--- src/rtl/pc_sequencer.sv ---
// pc_sequencer: arbitrates decode flow-change requests against interrupt entry,
// issues single-cycle command pulses to the program counter, runs the
// interrupt entry sequence (save accumulator, then vector) and tracks
// return-stack depth so that overflow and underflow halt the core.
module pc_sequencer #(
    parameter int unsigned STACK_DEPTH = 8,
    localparam int unsigned DW = $clog2(STACK_DEPTH + 1)
) (
    input  logic          clk,
    input  logic          reset,
    input  logic          pause,
    input  logic          kill,
    input  logic          dec_goto,
    input  logic          dec_call,
    input  logic          dec_ret,
    input  logic          dec_skip,
    input  logic [11:0]   dec_addr,
    input  logic          irq_req,
    output logic          irq_ack,
    output logic          goto,
    output logic [11:0]   goto_addr,
    output logic          call,
    output logic          ret,
    output logic          skip,
    output logic          interrupt,
    output logic          save_accum,
    output logic          in_isr,
    output logic [DW-1:0] stack_depth,
    output logic          error,
    output logic [1:0]    err_code,
    output logic          stopped
);

    typedef enum logic [1:0] {
        StRun,
        StIntSave,
        StIntVec,
        StHalt
    } state_e;

    localparam logic [DW-1:0] MaxDepth = DW'(STACK_DEPTH);
    localparam logic [DW-1:0] DepthOne = DW'(1);

    localparam logic [1:0] ErrNone     = 2'b00;
    localparam logic [1:0] ErrOverflow = 2'b01;
    localparam logic [1:0] ErrUnderflw = 2'b10;
    localparam logic [1:0] ErrMulti    = 2'b11;

    state_e        state_q, state_d;

    logic          goto_q, goto_d;
    logic          call_q, call_d;
    logic          ret_q, ret_d;
    logic          skip_q, skip_d;
    logic          interrupt_q, interrupt_d;
    logic          save_accum_q, save_accum_d;
    logic          irq_ack_q, irq_ack_d;

    logic [11:0]   goto_addr_q, goto_addr_d;
    logic          in_isr_q, in_isr_d;
    logic [DW-1:0] depth_q, depth_d;
    logic          error_q, error_d;
    logic [1:0]    err_code_q, err_code_d;
    logic          stopped_q, stopped_d;

    logic [3:0]    dec_vec;
    logic          dec_any;
    logic          dec_multi;
    logic          depth_full;
    logic          depth_empty;
    logic          irq_eligible;

    // Request qualification: kill flushes the decode slot, so its requests vanish.
    always_comb begin
        dec_vec      = {dec_goto, dec_call, dec_ret, dec_skip};
        // More than one bit set iff clearing the lowest set bit leaves something.
        dec_multi    = !kill && ((dec_vec & (dec_vec - 4'd1)) != 4'd0);
        dec_any      = !kill && (dec_vec != 4'd0);
        depth_full   = (depth_q == MaxDepth);
        depth_empty  = (depth_q == '0);
        irq_eligible = irq_req && !in_isr_q;
    end

    // Next-state and next-output logic; pulses default low, status defaults to hold.
    always_comb begin
        state_d      = state_q;
        goto_d       = 1'b0;
        call_d       = 1'b0;
        ret_d        = 1'b0;
        skip_d       = 1'b0;
        interrupt_d  = 1'b0;
        save_accum_d = 1'b0;
        irq_ack_d    = 1'b0;
        goto_addr_d  = goto_addr_q;
        in_isr_d     = in_isr_q;
        depth_d      = depth_q;
        error_d      = error_q;
        err_code_d   = err_code_q;
        stopped_d    = stopped_q;

        unique case (state_q)
            StRun: begin
                if (!pause) begin
                    if (dec_multi) begin
                        state_d    = StHalt;
                        error_d    = 1'b1;
                        err_code_d = ErrMulti;
                        stopped_d  = 1'b1;
                    end else if (dec_any) begin
                        // Exactly one request is present here.
                        if (dec_goto) begin
                            goto_d      = 1'b1;
                            goto_addr_d = dec_addr;
                        end else if (dec_call) begin
                            if (depth_full) begin
                                state_d    = StHalt;
                                error_d    = 1'b1;
                                err_code_d = ErrOverflow;
                                stopped_d  = 1'b1;
                            end else begin
                                call_d      = 1'b1;
                                goto_addr_d = dec_addr;
                                depth_d     = depth_q + DepthOne;
                            end
                        end else if (dec_ret) begin
                            if (depth_empty) begin
                                state_d    = StHalt;
                                error_d    = 1'b1;
                                err_code_d = ErrUnderflw;
                                stopped_d  = 1'b1;
                            end else begin
                                ret_d    = 1'b1;
                                depth_d  = depth_q - DepthOne;
                                in_isr_d = 1'b0;
                            end
                        end else begin
                            skip_d = 1'b1;
                        end
                    end else if (irq_eligible) begin
                        // A decode request in the same cycle wins; irq waits.
                        state_d      = StIntSave;
                        save_accum_d = 1'b1;
                    end
                end
            end

            StIntSave: begin
                if (!pause) begin
                    if (depth_full) begin
                        state_d    = StHalt;
                        error_d    = 1'b1;
                        err_code_d = ErrOverflow;
                        stopped_d  = 1'b1;
                    end else begin
                        state_d     = StIntVec;
                        interrupt_d = 1'b1;
                        irq_ack_d   = 1'b1;
                        depth_d     = depth_q + DepthOne;
                        in_isr_d    = 1'b1;
                    end
                end
            end

            StIntVec: begin
                if (!pause) begin
                    state_d = StRun;
                end
            end

            StHalt: begin
                // Sticky until reset; nothing moves.
                state_d = StHalt;
            end

            default: begin
                state_d = StRun;
            end
        endcase
    end

    // Sequencer state and sticky status registers.
    always_ff @(posedge clk or posedge reset) begin
        if (reset) begin
            state_q     <= StRun;
            goto_addr_q <= 12'h000;
            in_isr_q    <= 1'b0;
            depth_q     <= '0;
            error_q     <= 1'b0;
            err_code_q  <= ErrNone;
            stopped_q   <= 1'b0;
        end else begin
            state_q     <= state_d;
            goto_addr_q <= goto_addr_d;
            in_isr_q    <= in_isr_d;
            depth_q     <= depth_d;
            error_q     <= error_d;
            err_code_q  <= err_code_d;
            stopped_q   <= stopped_d;
        end
    end

    // Single-cycle command pulse registers.
    always_ff @(posedge clk or posedge reset) begin
        if (reset) begin
            goto_q       <= 1'b0;
            call_q       <= 1'b0;
            ret_q        <= 1'b0;
            skip_q       <= 1'b0;
            interrupt_q  <= 1'b0;
            save_accum_q <= 1'b0;
            irq_ack_q    <= 1'b0;
        end else begin
            goto_q       <= goto_d;
            call_q       <= call_d;
            ret_q        <= ret_d;
            skip_q       <= skip_d;
            interrupt_q  <= interrupt_d;
            save_accum_q <= save_accum_d;
            irq_ack_q    <= irq_ack_d;
        end
    end

    // Outputs come straight from registers.
    always_comb begin
        goto        = goto_q;
        call        = call_q;
        ret         = ret_q;
        skip        = skip_q;
        interrupt   = interrupt_q;
        save_accum  = save_accum_q;
        irq_ack     = irq_ack_q;
        goto_addr   = goto_addr_q;
        in_isr      = in_isr_q;
        stack_depth = depth_q;
        error       = error_q;
        err_code    = err_code_q;
        stopped     = stopped_q;
    end

endmodule

--- config.mk ---
export PLATFORM = asap7
export DESIGN_NAME = pc_sequencer
export DESIGN_NICKNAME = d
export VERILOG_FILES = /design/src/rtl/pc_sequencer.sv
export SDC_FILE = /design/constraint.sdc
export NUM_CORES = 1
export LEC_CHECK = 0
export BUFFER_PORTS_ARGS = -buffer_cell BUFx2_ASAP7_75t_R
export CAP_MARGIN = 25
export CORE_MARGIN = 1
export CORE_UTILIZATION = 25
export CORNER = TC
export CTS_CLUSTER_DIAMETER = 5
export DETAILED_ROUTE_END_ITERATION = 8
export SETUP_SLACK_MARGIN = 10.0
export SYNTH_ARGS = -nofsm -noshare
export SYNTH_HDL_FRONTEND = slang
export SYNTH_SLANG_ARGS = --single-unit
export TNS_END_PERCENT = 1
--- constraint.sdc ---
# times in ps, capacitances in fF
create_clock -name clk -period 380 [get_ports clk]
set_clock_uncertainty 10 [all_clocks]
set_input_delay 76 -clock clk [delete_from_list [all_inputs] [get_ports clk]]
set_output_delay 76 -clock clk [all_outputs]
set_load 5 [all_outputs]
==> results of run 1 <==
## cells by family (layout without fill, tap and decap cells)
logic type / Yosys count / in the layout / synth area share [%]
AOI/OAI and AO/OA: 48 / 48 / 22.05
xor gates and xnor gates: 5 / 5 / 3.166
adders and majority gates: 1 / 1 / 0.5088
buffers and inverters: 52 / 101 / 11.36
DFF: 29 / 29 / 42.62
other: 1 / 29 / 0.1696
and+or+nand+nor: 55 / 55 / 20.12
## power by group
| part | switching, W | total [W] | internal (W) |
|---|---|---|---|
| combinational | 0.000142 | 0.000249 | 0.000107 |
| clock | 0.0000337 | 0.0000702 | 0.0000365 |
| sequential | 0.0000272 | 0.000160 | 0.000133 |
| total | 0.000203 | 0.000480 | 0.000276 |
## placed cells by master (no fill, tap or decap)
master,n
BUFx2,53
BUFx3,4
AO211x2,2
AOI211x1,3
AO221x1,3
OR3x1,11
MAJx2,1
INVx1,41
DFFASRHQNx1,29
OA21x2,20
BUFx10,2
OAI22x1,1
AND3x1,5
AOI21x1,3
NAND3x1,1
OAI21x1,2
OR5x1,1
AOI221x1,1
AND2x2,4
XNOR2x1,1
NAND2x1,19
OA211x2,3
OR2x2,3
AO21x1,9
OA22x2,1
AND4x1,3
TIEHIx1,29
NOR3x1,2
INVx4,1
XNOR2x2,4
OR4x1,6
## metrics by stage
stage	instance area, um2	hold slack (ps)
after global routing	32.75	26.04
after detailed placement	31.89	46.46
after CTS	32.75	29.68
final	32.75	32.10
after global placement	31.89	46.47
after floorplan	27.02	43.90
## layer usage
layer | GRT usage [%] | wire length [um] | vias up
M1 | - | - | 748
M6 | 0 | 0 | 0
M5 | 0.9728 | 9 | 0
M3 | 6.464 | 197 | 118
M4 | 2.365 | 73 | 13
M7 | 0 | 0 | -
M2 | 11.31 | 229 | 1033
## synthesized netlist by cell type (all sizes together)
cell / n
AND2: 4
AND3: 5
AND4: 3
AO21: 9
AO211: 2
AO221: 3
AOI21: 3
AOI211: 3
AOI221: 1
BUF: 11
DFFASRHQN: 29
INV: 41
MAJ: 1
NAND2: 19
NAND3: 1
NOR3: 2
OA21: 20
OA211: 3
OA22: 1
OAI21: 2
OAI22: 1
OR2: 3
OR3: 11
OR4: 6
OR5: 1
TIEHI: 1
XNOR2: 5
## path summary, 6_finish.rpt
kind,to,slack [ps],cells past startpoint
min,goto_addr[0],32,2
min in group asynchronous,goto_addr[2],43,3
max in group asynchronous,stack_depth[0],289,3
min reg2reg,stopped,45,1
max reg2reg,goto_addr[5],88,6
max,goto_addr[5],88,6
## cell type report
type / instances / area (um2) / area share (%)
Clock buffer: 7 / 0.7727 / 2.360
Clock inverter: 1 / 0.08748 / 0.2671
Inverter: 41 / 1.793 / 5.476
Multi-Input combinational cell: 109 / 11.82 / 36.11
Sequential cell: 29 / 10.99 / 33.57
Tap cell: 74 / 2.158 / 6.589
Tie cell: 29 / 1.268 / 3.874
Timing Repair Buffer: 52 / 3.849 / 11.75
## worst max-delay path, stage by stage (launching register included)
cell and delay, ps:
DFFASRHQNx1 67, NAND2x1 30, OR3x1 40, AO221x1 35
BUFx3 41, NAND2x1 21, OA21x2 24
## flip-flops by register name, indices dropped and copies added (netlist names), 2 cells and up
name         count
goto_addr       12
stack_depth      4
err_code         2
state_q          2
==> flow_summary.toml, run 1 <==
[pwr]
power.density_nw_per_um2 = 14640
vdd_drop_max_mv = 4.511
p_leak_nw = 22.81
power_w = 0.0004795

[floorplan]
rows = 37
die_area_um2 = 147.8
ios = 49
fp.coreArea_um2 = 100.9
chipWidth_um = 12.16
initial_core_util_pct = 25.57
die_h_um = 12.16

[critical_path]
worst_setup_path_start_kind = "flop"
crit_required_ps = 404
crit_type = "flop to flop"
worstReg2RegStart = "state_q[0]"
cp-end-kind = "flop"
setup.worst_path.start = "state_q[0]"
critPathMaxFanout = 24
worstPathArrival_ps = 316

[synth]
syn_area_um2 = 25.79
avgSynthCellArea_um2 = 0.1350
yosys_warnings = 1
synth_area_leaders = "DFFASRHQNx1 (43%), OA21x2 (7.9%), INVx1 (7.0%), NAND2x1 (6.4%), OR3x1 (3.7%)"
yosysTopAreaCell = "DFFASRHQNx1"
yosysUniqueCellTypes = 30
synth_top_area_share_pct = 42.62
syn_inst = 191
synth-seq-cells = 29
yosysSeqAreaShare_pct = 42.62

[sta]
fin_tns_setup_ps = 0
setup_viol = 0
period_share_pct = 76.81
max_slew_margin_pct = 72.25
slew_viol_final = 0
worst_pin_slew_ps = 88.79
fmax_mhz = 3426
hold_viol_final = 0
setup_ws_ps = 88.11
finalCriticalPeriod_ps = 291.9
rsz0062_at_grt = "no"

[cells_and_area]
num_antenna_cells = 0
area_growth_syn_to_layout_pct = 26.96
final_nets = 288
instances_no_fill = 342
layout-drive-gt1-share_pct = 36.57
final_util_pct = 32.46
nFillCells = 498

[clock_network]
clk_latency_ps = 51
htreeDepth = 2
cts_hold_buffers = 0
cts_root_buf = "BUFx2"
clock_path_buffers = 2
cts_tree = "done"
cts_sinks = 29
cts_buffers = 5
clk_pin_slew_worst_paths_ps = 32
cts_setup_buffers = 0
ctsResizeCount = 0

[global_routing]
grt_pass1_wl_um = 809
grt.total_usage_pct = 4.231
grt_overflow_total = 0
grt_pass1_vias = 1686
grt_max_degree = 30

[status]
status = "finished, final reports clean"

[routing]
drtIter0Drc = 24
wire_per_inst_um = 1.491
dr.pass1.iters = 3
wirelength_um = 510
drcViolationCount = 0
antenna_left = 0
vias_per_cell = 5.591
vias = 1912

[min_path]
hold_class = "input pin to flop"
min_from = "dec_addr[0]"

[place]
io_buffers = 48
pre_cts_ws_ps = 37.43
dp_hpwl_um = 393.8
gp_congestion = 0.5086
placedCellCount = 334

[run]
maxCapViolations = 0
(Power assumes the default switching activity.)
==> run 2: changes to the inputs <==
==> constraint.sdc (replaced) <==
# times in ps, capacitances in fF
create_clock -name clk -period 270 [get_ports clk]
set_clock_uncertainty 10 [all_clocks]
set_input_delay 54 -clock clk [delete_from_list [all_inputs] [get_ports clk]]
set_output_delay 54 -clock clk [all_outputs]
set_load 5 [all_outputs]
==> run 2 against run 1 <==
Effect of this change: clock power up 39%; register-to-register slack lost 88 ps; final cell count grew 5.6%; global-route usage grew 0.33 points; critical path type unchanged; largest power group unchanged.
==> flow_summary.toml, run 2 (synthesis gave the netlist of run 1 again) <==
[status]
status = "finished, final reports clean"

[run]
maxCapViolations = 0

[floorplan]
chipWidth_um = 12.16
die_h_um = 12.16
fp.coreArea_um2 = 100.9
initial_core_util_pct = 25.57
ios = 49
rows = 37
die_area_um2 = 147.8

[sta]
worst_pin_slew_ps = 90.24
fin_tns_setup_ps = 0
rsz0062_at_grt = "yes"
finalCriticalPeriod_ps = 269.6
hold_viol_final = 0
hold_slack_ps = 12.10
setup_viol = 0
slew_viol_final = 0
fmax_mhz = 3710
max_slew_margin_pct = 71.80
period_share_pct = 99.84

[cells_and_area]
final_cell_mix = "BUFx2 (53), INVx1 (38), DFFASRHQNx1 (29), TIEHIx1 (29)"
final_common_cell = "BUFx2"
layout-drive-gt1-share_pct = 42.16
area_growth_syn_to_layout_pct = 34.48
final_nets = 307
num_antenna_cells = 0
nFillCells = 480
largest_reg_flops = 12

[global_routing]
grt_overflow_total = 0
grt_pass1_wl_um = 870
grt_max_degree = 30
grt_pass1_vias = 1891
grt.total_usage_pct = 4.562

[clock_network]
cts_sinks = 29
clk_latency_ps = 51
cts_buffers = 5
htreeDepth = 2
cts_hold_buffers = 0
cts_tree = "done"
clock_path_buffers = 2
clk_pin_slew_worst_paths_ps = 29
cts_root_buf = "BUFx2"

[critical_path]
worstPathCellList = "AND3x2, AO21x1, AO221x1, BUFx6f, NAND2x1, OA21x2"
crit_family = "compound AO/OA/AOI/OAI gates"
worstPathArrival_ps = 294
critPathMaxFanout = 16
crit_slowest_cell = "DFFASRHQNx1"
cp-end-kind = "flop"
crit_required_ps = 294
critPathMaxStageDelay_ps = 76
worst_setup_path_start_kind = "flop"
crit_buf_inv = 1
crit_type = "flop to flop"

[pwr]
p_leak_nw = 25.94
vdd_drop_max_mv = 4.909
power.density_nw_per_um2 = 20350

[routing]
drtIter0Drc = 57
vias = 1950
wirelength_um = 532
antenna_left = 0
vias_per_cell = 5.402
drcViolationCount = 0
wire_per_inst_um = 1.474
dr.pass1.iters = 2

[place]
gp_congestion = 0.5043
dp_hpwl_um = 417.2
io_buffers = 48

[min_path]
hold_class = "input pin to flop"
-- run 2: cell types whose count changed in the layout (fill, tap and decap cells not counted), sizes merged --
cell  change
INV       -1
BUF      +20
-- run 2: final cells by class --
cell class	count	area (um2)	share of cell area, %
Multi-Input combinational cell	109	11.84	34.13
Sequential cell	29	10.99	31.69
Clock buffer	8	0.8456	2.438
Inverter	41	1.852	5.338
Tap cell	74	2.158	6.221
Timing Repair Buffer	71	5.730	16.52
Tie cell	29	1.268	3.657
-- run 2: where the power goes --
| part | switching (W) | internal, W |
|---|---|---|
| Combinational | 0.000212 | 0.000174 |
| Clock | 0.0000446 | 0.0000532 |
| Sequential | 0.0000348 | 0.000187 |
-- run 2: worst register-to-register path, stage delays in order, from the launching register on --
cell,delay [ps]
DFFASRHQNx1,76
AND3x2,33
AO21x1,26
AO221x1,38
BUFx6f,29
NAND2x1,19
OA21x2,23
-- run 2: layer usage --
layer  global-route usage (%)  wire (um)
M2                      10.21        207
M3                      8.625        248
M4                      2.016         57
M5                      1.612         18
M6                          0          0
M7                          0          0
-- run 2: path summary, 6_finish.rpt --
check | cells after the start | endpoint | from | slack, ps
max in group asynchronous | 3 | ret | reset | 200
min in group asynchronous | 3 | stopped | reset | 23
min reg2reg | 1 | stopped | stopped | 45
max reg2reg | 6 | goto_addr[3] | stack_depth[1] | 0.4
min | 2 | goto_addr[4] | dec_addr[4] | 12
max | 6 | goto_addr[3] | stack_depth[1] | 0.4
-- run 2: metrics by stage --
stage / cell area [um2] / utilization, % / std cells / power (W) / setup slack [ps]
6_report: 34.69 / 34.38 / 361 / 0.0007057 / 0.4395
5_1_grt: 34.69 / 34.38 / 361 / 0.0007323 / -1.549
4_1_cts: 34.60 / 34.30 / 361 / 0.0007076 / 3.497
3_5_place_dp: 33.64 / 33.34 / 352 / 0.0006048 / -18.89
3_3_place_gp: 33.64 / 33.34 / 352 / 0.0006025 / -14.26
2_1_floorplan: 27.02 / - / 219 / 0.0005100 / -23.01
-- run 2: what timing repair did --
item,CTS,global route
setup buffers,1,0
resized for setup,2,5
endpoints found under the setup margin,20,22
